===== src/rtl/uart_pkg.sv =====
// uart_pkg: shared types and encodings for the UART transmit path.
// FSM state enum, data/stop/parity encodings and a width helper.
package uart_pkg;

  typedef enum logic [2:0] {
    ST_IDLE     = 3'd0,
    ST_LOAD     = 3'd1,
    ST_WAIT_CTS = 3'd2,
    ST_SEND     = 3'd3,
    ST_GAP      = 3'd4
  } tx_state_e;

  localparam logic [1:0] DBITS_5 = 2'b00;
  localparam logic [1:0] DBITS_6 = 2'b01;
  localparam logic [1:0] DBITS_7 = 2'b10;
  localparam logic [1:0] DBITS_8 = 2'b11;

  localparam logic PARITY_EVEN = 1'b1;
  localparam logic PARITY_ODD  = 1'b0;

  localparam logic STOP_1 = 1'b0;
  localparam logic STOP_2 = 1'b1;

  function automatic logic [3:0] data_bits(input logic [1:0] enc);
    logic [3:0] n;
    n = 4'd8;
    unique case (enc)
      DBITS_5: n = 4'd5;
      DBITS_6: n = 4'd6;
      DBITS_7: n = 4'd7;
      DBITS_8: n = 4'd8;
      default: n = 4'd8;
    endcase
    return n;
  endfunction

endpackage


===== src/rtl/uart_tx_fifo.sv =====
// uart_tx_fifo: byte FIFO with flush, registered status and overflow pulse.
// Head entry is presented combinationally so a pop can capture it.
module uart_tx_fifo
  import uart_pkg::*;
#(
  parameter int DEPTH = 16
) (
  input  logic                     clk,
  input  logic                     reset_n,
  input  logic                     push,
  input  logic [7:0]               push_data,
  input  logic                     pop,
  input  logic                     flush,
  output logic [7:0]               head_data,
  output logic                     full,
  output logic                     empty,
  output logic [$clog2(DEPTH):0]   level,
  output logic                     overflow
);

  localparam int AW = $clog2(DEPTH);
  localparam int LW = AW + 1;

  logic [7:0]    mem_q [DEPTH];
  logic [AW-1:0] wr_ptr_q, wr_ptr_d;
  logic [AW-1:0] rd_ptr_q, rd_ptr_d;
  logic [LW-1:0] cnt_q, cnt_d;
  logic          full_q, full_d;
  logic          empty_q, empty_d;
  logic          ovf_q, ovf_d;
  logic          push_ok, pop_ok;

  // Next pointers, occupancy and status; flush beats any push.
  always_comb begin
    push_ok  = push && !full_q && !flush;
    pop_ok   = pop && !empty_q;
    ovf_d    = push && full_q && !flush;
    wr_ptr_d = wr_ptr_q;
    rd_ptr_d = rd_ptr_q;
    cnt_d    = cnt_q;
    if (flush) begin
      wr_ptr_d = '0;
      rd_ptr_d = '0;
      cnt_d    = '0;
    end else begin
      if (push_ok) wr_ptr_d = wr_ptr_q + AW'(1);
      if (pop_ok)  rd_ptr_d = rd_ptr_q + AW'(1);
      cnt_d = cnt_q + LW'(push_ok) - LW'(pop_ok);
    end
    full_d  = (cnt_d == LW'(DEPTH));
    empty_d = (cnt_d == '0);
  end

  // Pointer, count and status registers.
  always_ff @(posedge clk or negedge reset_n) begin
    if (!reset_n) begin
      wr_ptr_q <= '0;
      rd_ptr_q <= '0;
      cnt_q    <= '0;
      full_q   <= 1'b0;
      empty_q  <= 1'b1;
      ovf_q    <= 1'b0;
    end else begin
      wr_ptr_q <= wr_ptr_d;
      rd_ptr_q <= rd_ptr_d;
      cnt_q    <= cnt_d;
      full_q   <= full_d;
      empty_q  <= empty_d;
      ovf_q    <= ovf_d;
    end
  end

  // Storage array; contents are don't-care until written.
  always_ff @(posedge clk) begin
    if (push_ok) mem_q[wr_ptr_q] <= push_data;
  end

  assign head_data = mem_q[rd_ptr_q];
  assign full      = full_q;
  assign empty     = empty_q;
  assign level     = cnt_q;
  assign overflow  = ovf_q;

endmodule


===== src/rtl/uart_tx_ctrl.sv =====
// uart_tx_ctrl: buffers bytes, latches frame config, gates on CTS.
// Optional CTS wait timeout built when UART_TX_CTS_TIMEOUT_EN is defined.
module uart_tx_ctrl
  import uart_pkg::*;
#(
  parameter int FIFO_DEPTH  = 16,
  parameter int CTS_TIMEOUT = 65535
) (
  input  logic                          clk,
  input  logic                          reset_n,
  input  logic                          wr_en,
  input  logic [7:0]                    wr_data,
  input  logic                          tx_enable,
  input  logic                          flush,
  input  logic [1:0]                    cfg_data_bit_num,
  input  logic                          cfg_stop_bit_num,
  input  logic                          cfg_parity_en,
  input  logic                          cfg_parity_type,
  input  logic                          cts_n,
  input  logic                          tx_done,
  output logic                          start_tx,
  output logic [7:0]                    tx_data,
  output logic [1:0]                    data_bit_num,
  output logic                          stop_bit_num,
  output logic                          parity_en,
  output logic                          parity_type,
  output logic                          fifo_full,
  output logic                          fifo_empty,
  output logic [$clog2(FIFO_DEPTH):0]   fifo_level,
  output logic                          wr_overflow,
  output logic                          busy,
  output logic                          frame_done,
  output logic                          cts_timeout
);

  tx_state_e  state_q, state_d;
  logic       cts_s1_q, cts_s2_q;
  logic       cts_ok;
  logic       pop;
  logic [7:0] head;
  logic [7:0] tx_data_q, tx_data_d;
  logic [1:0] dbn_q, dbn_d;
  logic       sbn_q, sbn_d;
  logic       pen_q, pen_d;
  logic       pty_q, pty_d;
  logic       to_hit;

  uart_tx_fifo #(
    .DEPTH (FIFO_DEPTH)
  ) u_fifo (
    .clk       (clk),
    .reset_n   (reset_n),
    .push      (wr_en),
    .push_data (wr_data),
    .pop       (pop),
    .flush     (flush),
    .head_data (head),
    .full      (fifo_full),
    .empty     (fifo_empty),
    .level     (fifo_level),
    .overflow  (wr_overflow)
  );

  // Two-flop synchronizer for the asynchronous CTS input.
  always_ff @(posedge clk or negedge reset_n) begin
    if (!reset_n) begin
      cts_s1_q <= 1'b1;
      cts_s2_q <= 1'b1;
    end else begin
      cts_s1_q <= cts_n;
      cts_s2_q <= cts_s1_q;
    end
  end

  assign cts_ok = !cts_s2_q;

`ifdef UART_TX_CTS_TIMEOUT_EN
  localparam int CW = $clog2(CTS_TIMEOUT + 1);

  logic [CW-1:0] wait_cnt_q, wait_cnt_d;
  logic          cts_to_q, cts_to_d;

  // Wait counter runs only in WAIT_CTS; sticky flag clears on flush.
  always_comb begin
    wait_cnt_d = '0;
    if (state_q == ST_WAIT_CTS) wait_cnt_d = wait_cnt_q + CW'(1);
    to_hit = (state_q == ST_WAIT_CTS) && !cts_ok &&
             (wait_cnt_q == CW'(CTS_TIMEOUT - 1));
    cts_to_d = cts_to_q;
    if (flush)       cts_to_d = 1'b0;
    else if (to_hit) cts_to_d = 1'b1;
  end

  // Timeout counter and flag registers.
  always_ff @(posedge clk or negedge reset_n) begin
    if (!reset_n) begin
      wait_cnt_q <= '0;
      cts_to_q   <= 1'b0;
    end else begin
      wait_cnt_q <= wait_cnt_d;
      cts_to_q   <= cts_to_d;
    end
  end

  assign cts_timeout = cts_to_q;
`else
  logic unused_cts_timeout;

  assign to_hit             = 1'b0;
  assign cts_timeout        = 1'b0;
  assign unused_cts_timeout = |CTS_TIMEOUT;
`endif

  // Frame sequencer: claim a byte, wait for CTS, hold request, gap.
  always_comb begin
    state_d   = state_q;
    pop       = 1'b0;
    tx_data_d = tx_data_q;
    dbn_d     = dbn_q;
    sbn_d     = sbn_q;
    pen_d     = pen_q;
    pty_d     = pty_q;
    unique case (state_q)
      ST_IDLE: begin
        if (tx_enable && !fifo_empty) state_d = ST_LOAD;
      end
      ST_LOAD: begin
        if (fifo_empty) begin
          state_d = ST_IDLE;
        end else begin
          pop       = 1'b1;
          tx_data_d = head;
          dbn_d     = cfg_data_bit_num;
          sbn_d     = cfg_stop_bit_num;
          pen_d     = cfg_parity_en;
          pty_d     = cfg_parity_type;
          state_d   = ST_WAIT_CTS;
        end
      end
      ST_WAIT_CTS: begin
        if (flush)       state_d = ST_IDLE;
        else if (cts_ok) state_d = ST_SEND;
        else if (to_hit) state_d = ST_IDLE;
      end
      ST_SEND: begin
        if (tx_done) state_d = ST_GAP;
      end
      ST_GAP: begin
        state_d = ST_IDLE;
      end
      default: begin
        state_d = ST_IDLE;
      end
    endcase
  end

  // State and latched frame data/config registers.
  always_ff @(posedge clk or negedge reset_n) begin
    if (!reset_n) begin
      state_q   <= ST_IDLE;
      tx_data_q <= '0;
      dbn_q     <= DBITS_5;
      sbn_q     <= STOP_1;
      pen_q     <= 1'b0;
      pty_q     <= PARITY_ODD;
    end else begin
      state_q   <= state_d;
      tx_data_q <= tx_data_d;
      dbn_q     <= dbn_d;
      sbn_q     <= sbn_d;
      pen_q     <= pen_d;
      pty_q     <= pty_d;
    end
  end

  assign start_tx     = (state_q == ST_SEND);
  assign frame_done   = (state_q == ST_GAP);
  assign busy         = (state_q != ST_IDLE);
  assign tx_data      = tx_data_q;
  assign data_bit_num = dbn_q;
  assign stop_bit_num = sbn_q;
  assign parity_en    = pen_q;
  assign parity_type  = pty_q;

endmodule


===== config.mk =====
export PLATFORM = ihp-sg13g2
export DESIGN_NAME = uart_tx_ctrl
export DESIGN_NICKNAME = d
export VERILOG_FILES = /design/src/rtl/uart_pkg.sv /design/src/rtl/uart_tx_fifo.sv /design/src/rtl/uart_tx_ctrl.sv
export SDC_FILE = /design/constraint.sdc
export NUM_CORES = 1
export LEC_CHECK = 0
export BUFFER_PORTS_ARGS = -buffer_cell sg13g2_buf_1
export CAP_MARGIN = 5
export CORE_UTILIZATION = 47
export DETAILED_ROUTE_END_ITERATION = 10
export PLACE_DENSITY = 0.66
export SETUP_SLACK_MARGIN = 0.02
export SLEW_MARGIN = 20
export SYNTH_ARGS = -nofsm -noshare
export SYNTH_HDL_FRONTEND = slang
export SYNTH_HIERARCHICAL = 1
export SYNTH_SLANG_ARGS = --single-unit

===== constraint.sdc =====
create_clock -name clk -period 1.7 [get_ports clk]
set_clock_uncertainty 0.2 [all_clocks]
set_input_delay 0.34 -clock clk [delete_from_list [all_inputs] [get_ports clk]]
set_output_delay 0.34 -clock clk [all_outputs]
set_load 0.005 [all_outputs]

===== ihp-sg13g2_excerpts/config.mk =====
# Some lines of ihp-sg13g2/config.mk
# The design's config.mk overrides what is set with ?=.
export DONT_USE_CELLS += \
sg13g2_lgcp_1 \
sg13g2_sighold \
sg13g2_slgcp_1 \
sg13g2_dfrbp_2
export IO_PLACER_V ?= Metal2
export IO_PLACER_H ?= Metal3
export CORE_MARGIN ?= 17.5
export PLACE_DENSITY ?= 0.65
export MIN_ROUTING_LAYER    ?= Metal2
export MAX_ROUTING_LAYER    ?= Metal5

===== ihp-sg13g2_excerpts/tech.lef =====
# Some lines of ihp-sg13g2/lef/sg13g2_tech.lef
LAYER Metal2
  TYPE ROUTING ;
  DIRECTION VERTICAL ;
  PITCH 0.48 ;
  WIDTH 0.20 ;
END Metal2
LAYER Metal3
  TYPE ROUTING ;
  DIRECTION HORIZONTAL ;
  PITCH 0.42 ;
  WIDTH 0.20 ;
END Metal3
LAYER Metal4
  TYPE ROUTING ;
  DIRECTION VERTICAL ;
  PITCH 0.48 ;
  WIDTH 0.20 ;
END Metal4
LAYER Metal5
  TYPE ROUTING ;
  DIRECTION HORIZONTAL ;
  PITCH 0.42 ;
  WIDTH 0.20 ;
END Metal5
# Some lines of ihp-sg13g2/lef/sg13g2_stdcell.lef
SITE CoreSite
  CLASS CORE ;
  SIZE 0.48 BY 3.78 ;
END CoreSite

===== ihp-sg13g2_excerpts/setRC.tcl =====
# Some lines of ihp-sg13g2/setRC.tcl
# kohm/um and pF/um, for estimates until the routed wires are extracted.
set_layer_rc -layer Metal2 -resistance 2.53519E-03 -capacitance 1.69121E-04
set_layer_rc -layer Metal3 -resistance 1.54329E-03 -capacitance 1.82832E-04
set_layer_rc -layer Metal4 -resistance 6.31424E-04 -capacitance 1.66454E-04
set_layer_rc -layer Metal5 -resistance 6.84051E-04 -capacitance 8.57431E-05
set_wire_rc -signal -resistance 2.07259E-03 -capacitance 1.73072E-04
set_wire_rc -clock -resistance 2.48603E-03 -capacitance 1.44812E-04

===== ihp-sg13g2_excerpts/cells.lib =====
/* Excerpt of the cell library that the flow read, with its values unchanged. Cells: for some kinds
   of gate, the type with the most total area after synthesis. Some cells of the worst setup path
   after synthesis are included. Some of that path's arcs have their delay table, with only the
   index points near the path's slews and loads. Everything else is left out. */
/* ihp-sg13g2/lib/sg13g2_stdcell_typ_1p20V_25C.lib */
library (sg13g2_stdcell_typ_1p20V_25C) {
  delay_model : table_lookup;
  capacitive_load_unit (1,pf);
  leakage_power_unit : "1pW";
  time_unit : "1ns";
  voltage_unit : "1V";
  nom_temperature : 25;
  nom_voltage : 1.2;
  operating_conditions (sg13g2_stdcell_typ_1p20V_25C) {
    process : 1;
    temperature : 25;
    voltage : 1.2;
  }
  lu_table_template (TIMING_DELAY_7x7ds1) {
    variable_1 : input_net_transition;
    variable_2 : total_output_net_capacitance;
  }
  cell (sg13g2_and2_1) {
    area : 9.072;
    pin (X) {
      direction : "output";
      function : "(A*B)";
      timing () {
        related_pin : "A";
        timing_sense : positive_unate;
        timing_type : combinational;
        cell_fall (TIMING_DELAY_7x7ds1) {
          index_1 ("0.0186, 0.0966, 0.174");
          index_2 ("0.001, 0.0234");
          values ( \
            "0.0563805, 0.112298", \
            "0.0899375, 0.147249", \
            "0.110853, 0.169767" \
          );
        }
      }
    }
    pin (A) {
      direction : "input";
      capacitance : 0.00254256;
    }
    pin (B) {
      direction : "input";
      capacitance : 0.00253612;
    }
  }
  cell (sg13g2_buf_1) {
    area : 7.2576;
    cell_leakage_power : 110.317;
    pin (X) {
      direction : "output";
      function : "A";
    }
    pin (A) {
      direction : "input";
      capacitance : 0.00226339;
    }
  }
  cell (sg13g2_buf_8) {
    area : 23.5872;
    pin (X) {
      direction : "output";
      function : "A";
      timing () {
        related_pin : "A";
        timing_sense : positive_unate;
        timing_type : combinational;
        cell_rise (TIMING_DELAY_7x7ds1) {
          index_1 ("0.0186, 0.0966");
          index_2 ("0.001, 0.1872, 0.312");
          values ( \
            "0.0558704, 0.128711, 0.172578", \
            "0.0936785, 0.167695, 0.211413" \
          );
        }
      }
    }
    pin (A) {
      direction : "input";
      capacitance : 0.00856578;
    }
  }
  cell (sg13g2_dfrbpq_1) {
    area : 48.9888;
    cell_leakage_power : 510.516;
    pin (Q) {
      direction : "output";
      function : "IQ";
      timing () {
        related_pin : "CLK";
        timing_sense : non_unate;
        timing_type : rising_edge;
        cell_fall (TIMING_DELAY_7x7ds1) {
          index_1 ("0.0186, 0.0966");
          index_2 ("0.001, 0.0234");
          values ( \
            "0.154285, 0.209118", \
            "0.191894, 0.246853" \
          );
        }
      }
    }
    pin (CLK) {
      direction : "input";
      capacitance : 0.00276968;
    }
    pin (D) {
      direction : "input";
      capacitance : 0.00141962;
    }
    pin (RESET_B) {
      direction : "input";
      capacitance : 0.00508666;
    }
    ff (IQ,IQN) {
      clear : "RESET_B'";
      clocked_on : "CLK";
      next_state : "D";
    }
  }
  cell (sg13g2_inv_1) {
    area : 5.4432;
    pin (Y) {
      direction : "output";
      function : "!(A)";
      timing () {
        related_pin : "A";
        timing_sense : negative_unate;
        timing_type : combinational;
        cell_fall (TIMING_DELAY_7x7ds1) {
          index_1 ("0.0186, 0.0966");
          index_2 ("0.001, 0.0234");
          values ( \
            "0.0198838, 0.0721482", \
            "0.0396842, 0.11785" \
          );
        }
      }
    }
    pin (A) {
      direction : "input";
      capacitance : 0.00286745;
    }
  }
  cell (sg13g2_mux2_1) {
    area : 18.144;
    cell_leakage_power : 246.339;
    pin (X) {
      direction : "output";
      function : "(!S*A0)+(S*A1)";
      timing () {
        related_pin : "A1";
        timing_sense : positive_unate;
        timing_type : combinational;
        cell_rise (TIMING_DELAY_7x7ds1) {
          index_1 ("0.174, 0.3294");
          index_2 ("0.001, 0.0234");
          values ( \
            "0.128941, 0.206308", \
            "0.160148, 0.242939" \
          );
        }
      }
    }
    pin (A0) {
      direction : "input";
      capacitance : 0.00278055;
    }
    pin (A1) {
      direction : "input";
      capacitance : 0.00288461;
    }
    pin (S) {
      direction : "input";
      capacitance : 0.00505031;
    }
  }
  cell (sg13g2_nand2_2) {
    area : 10.8864;
    pin (Y) {
      direction : "output";
      function : "!(A*B)";
      timing () {
        related_pin : "A";
        timing_sense : negative_unate;
        timing_type : combinational;
        cell_rise (TIMING_DELAY_7x7ds1) {
          index_1 ("0.0186, 0.0966, 0.174");
          index_2 ("0.001, 0.0468");
          values ( \
            "0.0204448, 0.0866931", \
            "0.0389719, 0.129352", \
            "0.0479238, 0.162963" \
          );
        }
      }
    }
    pin (A) {
      direction : "input";
      capacitance : 0.00559162;
    }
    pin (B) {
      direction : "input";
      capacitance : 0.00571313;
    }
  }
  cell (sg13g2_nor2b_2) {
    area : 12.7008;
    pin (Y) {
      direction : "output";
      function : "!(A+!B_N)";
      timing () {
        related_pin : "B_N";
        timing_sense : positive_unate;
        timing_type : combinational;
        cell_fall (TIMING_DELAY_7x7ds1) {
          index_1 ("0.0186, 0.0966");
          index_2 ("0.001, 0.0468");
          values ( \
            "0.0700496, 0.129777", \
            "0.10684, 0.167617" \
          );
        }
      }
    }
    pin (A) {
      direction : "input";
      capacitance : 0.00567165;
    }
    pin (B_N) {
      direction : "input";
      capacitance : 0.00268047;
    }
  }
}

---- Cells and area after synthesis, for the excerpt's cell types ----
cells by type
  library cell      number  total area (µm²)
  dfrbpq_1          162     7,936.2
  mux2_1            139     2,522.0
  buf_1             26      188.7
  buf_8             4       94.3
  inv_1             10      54.4
  nor2b_2           4       50.8
  and2_1            5       45.4
  nand2_2           2       21.8
  other types (28)  169     2,857.6
  total             521     13,771.3

---- Slew, load and delay along the worst setup path after synthesis ----
OpenSTA, ideal clock, no wires.
launch
  path type ............................... reg-to-reg
  clock arrival at the launching flip-flop .. 0.0000 ns
arc by arc
  library cell  arc       transitions   input transition (ns)  load (pF)  arc delay (ns)
  dfrbpq_1      CLK to Q  rise to fall  0.0000                 0.0164     0.1831
  nor2b_2       B_N to Y  fall to fall  0.0588                 0.0080     0.0982
  nand2_2       A to Y    fall to rise  0.0312                 0.0291     0.0664
  buf_8         A to X    rise to rise  0.0743                 0.0488     0.1018
  inv_1         A to Y    rise to fall  0.0396                 0.0054     0.0368
  and2_1        A to X    fall to fall  0.0270                 0.0022     0.0631
  buf_1         A to X    fall to fall  0.0194                 0.0342     0.1324
  nor4_2        B to Y    fall to rise  0.1120                 0.0140     0.2139
  mux2_1        A1 to X   rise to rise  0.1819                 0.0051     0.1447
  mux2_1        S to X    rise to fall  0.0465                 0.0014     0.1518
end of the path
  arrival time ............................ 1.1922 ns
  required time ........................... 1.3783 ns
  setup slack ............................. 0.1861 ns

==> summary.md <==
| Metric | Value |
|---|---|
| Routed len/inst | `29.8 um` |
| Vias in the first global route | `5,004` |
| Area Growth Syn to Fin | `21.4%` |
| # Taps | `0` |
| Grt total ovfl | `0` |
| Cts bufs inserted | `49` |
| Peak VDD IR | `8.10 mV` |
| Pwr Density | `649 nW/um^2` |
| Fin crit period | `1.52 ns` |
| Root buffer cell | `buf_8` |
| Die Wd | `206 um` |
| Most used cell, CP | `mux2_1` |
| Layout Nets | `789` |
| Synth warnings | `4` |
| Worst-Margin Slew | `0.273 ns` |
| Final ANT Viol Nets | `0` |
| Final RePlAce weighted congestion | `0.467` |
| CP max stage delay | `0.22 ns` |
| WP data required | `1.75 ns` |
| Path type of the worst setup path | `flip-flop to flip-flop` |
| Worst-path clk slew | `0.03 ns` |
| Core box area | `28,400 um^2` |
| Port Buf Inserts | `43` |
| CTS max path bufs | `3` |
| Post-Syn Area per Cell | `26.4 um^2` |
| Failing checks | `max-fanout violations` |
| Die height | `206 um` |
| H-tree Lvls | `5` |
| TritonRoute pass-1 iters | `4` |
| Crit path capture type | `flip-flop` |
| Post-Syn Area | `13,800 um^2` |
| Crit path launch type | `flip-flop` |
| Unrepaired setup endpoints after global routing | `no` |
| Starting Density | `48.5%` |
| Synth cell types | `36` |
| Die ar. | `42,500 um^2` |
| Post-route cell area | `16,700 um^2` |
| Rel. slew slack | `89.1%` |
| First-pass GRT wire length | `35,800 um` |
| Share of the yosys chip area belonging to registers | `57.6%` |
| Max Cap Viol | `0` |
| Pins over their fanout limit | `1` |
| CTS tree | `built` |
| F_max | `660 MHz` |
| Setup Viol. Count Final | `0` |
| DRT iter0 DRCs | `197` |
| Place WS | `0.0638 ns` |
| Antenna cells | `0` |
| Mapped Cells | `521` |
| Max-slew violations | `0` |
| Initial antenna violation count | `0` |
| DRC | `0` |
| Clock Latency Late Sink | `0.37 ns` |
| Fill cells | `1,347` |
| Routed vias/inst | `6.01` |
| Final worst slack | `0.184 ns` |
| Via count | `4,622` |
| Rows | `44` |
| Dpl hpwl | `17,000 um` |
| Status | `finished, violations left` |
| Power Total | `10.8 mW` |
| Pleak | `857 nW` |
| Ratio of final minimum period to clock period | `89.2%` |
| CTS sink cnt | `162` |
| Commonest cells after routing, fill and taps aside | `dfrbpq_1 (162), mux2_1 (139), tiehi (128)` |
| Final hold violation count | `0` |
| Worst path arrival time | `1.57 ns` |
| IO Pins | `45` |
| Crit-path max FO | `6` |
| Cell Area, Placed | `15,000 um^2` |
| GR Util All Layers | `7.48%` |
| Slowest-stage cell, CP | `dfrbpq_1` |
| Final setup TNS | `0 ns` |
| Worst hold path type | `input port to flip-flop` |
| Yosys reg bits | `162` |
| Commonest non-fill, non-tap cell in the layout | `dfrbpq_1` |
| Share of layout cells above drive strength 1 | `11.3%` |
| Crit-path cells | `nor2b_2 -> nand2_2 -> inv_1 -> nand2_1 -> nor2_1 -> and2_1 -> mux2_1 -> mux2_1` |
| Largest net degree at the start of global routing | `17` |
| Post-Route WL | `22,900 um` |
## repair_timing
action	in CTS	in global routing
setup endpoints to repair	0	1
setup buffers	0	2
endpoints found under the hold margin	9	0
resized for setup	0	1
hold buffers	9	0
## cells in the mapped netlist
master / count / area (um^2)
mux4_1: 40 / 1520
nand4_1: 1 / 10.9
nor4_2: 1 / 21.8
nand3_1: 5 / 45.4
buf_8: 4 / 94.3
mux2_2: 4 / 79.8
inv_1: 10 / 54.4
xnor2_1: 6 / 87.1
nor4_1: 4 / 43.5
dfrbpq_1: 162 / 7940
mux2_1: 139 / 2520
tielo: 1 / 7.26
a21oi_1: 8 / 72.6
or3_1: 1 / 12.7
buf_2: 15 / 136
nor2_1: 24 / 174
or2_1: 1 / 9.07
tiehi: 1 / 7.26
nand2b_1: 7 / 63.5
nor2b_2: 4 / 50.8
nand2_2: 2 / 21.8
a221oi_1: 2 / 29.0
buf_4: 8 / 116
nor2b_1: 3 / 27.2
nor3_2: 4 / 65.3
nand2_1: 14 / 102
and3_1: 1 / 12.7
nor2_2: 2 / 21.8
a22oi_1: 1 / 10.8
and2_1: 5 / 45.4
and3_2: 1 / 12.7
nor3_1: 3 / 27.2
o21ai_1: 3 / 27.2
buf_1: 26 / 189
a21o_1: 3 / 38.1
xor2_1: 5 / 72.6
## cells by family (layout without fill, tap and decap cells)
family,after synthesis,in the layout,synth area share [%]
and+or+nand+nor,83,83,5.57
buffers and inverters,63,184,4.28
other,2,129,0.105
DFF,162,162,57.6
xor gates and xnor gates,11,11,1.16
AOI/OAI and AO/OA,17,17,1.29
muxes,183,183,30.0
## layout make-up
| class | instances | area (um^2) | share of cell area, % |
|---|---|---|---|
| inverter | 10 | 54.4 | 0.325 |
| clock inverter | 2 | 10.9 | 0.0651 |
| timing repair buffer | 123 | 1050 | 6.27 |
| multi-input combinational | 294 | 5230 | 31.3 |
| tie | 129 | 936 | 5.60 |
| sequential | 162 | 7940 | 47.5 |
| clock buffer | 49 | 1500 | 8.99 |
## layer usage
metal / share of wire, % / routed length [um] / track usage (%)
Metal5: 0.017 / 4 / 0
Metal4: 2.0 / 448 / 0
Metal3: 46 / 10600 / 12.2
Metal2: 52 / 11900 / 18.4
## state kept, by name (all words and copies together), names as in the netlist, 2 cells and up
register / count
tx_data: 8
u_fifo/mem_q: 128
state_q: 3
u_fifo/level: 5
data_bit_num: 2
u_fifo/wr_ptr_q: 4
u_fifo/rd_ptr_q: 4
## path summary, 6_finish.rpt
kind	from	slack (ns)	cells past startpoint	to
max reg2reg	state_q[0]	0.18	8	u_fifo/level[4]
min in group asynchronous	reset_n	0.12	1	u_fifo/level[4]
max	state_q[0]	0.18	8	u_fifo/level[4]
min	wr_data[5]	0.02	2	u_fifo/mem_q[8][5]
min reg2reg	tx_data[6]	0.11	1	tx_data[6]
max in group asynchronous	reset_n	0.84	2	tx_data[1]
## through the flow
| step | std cells | utilization (%) | hold WS [ns] |
|---|---|---|---|
| 5_1_grt | 769 | 58.8 | 0.00160 |
| 2_1_floorplan | 648 | - | -0.0164 |
| 3_3_place_gp | 707 | 52.9 | -0.0142 |
| 4_1_cts | 767 | 58.8 | 0.00700 |
| 3_5_place_dp | 707 | 52.9 | -0.0112 |
| 6_report | 769 | 58.8 | 0.0209 |
## where the power goes
group          internal, mW  total [mW]  switching (mW)
combinational         0.499       0.832           0.333
sequential             5.80        5.98           0.179
clock                  2.79        4.04            1.25
total                  9.09        10.8            1.76
## critical path: cells and delay by family (launching register included)
family / cells / cell delay [ns]
buf+inv: 1 / 0.05
mux: 2 / 0.30
simple gates: 5 / 0.62
flops: 1 / 0.22
Power figures use the tool's default switching activity.
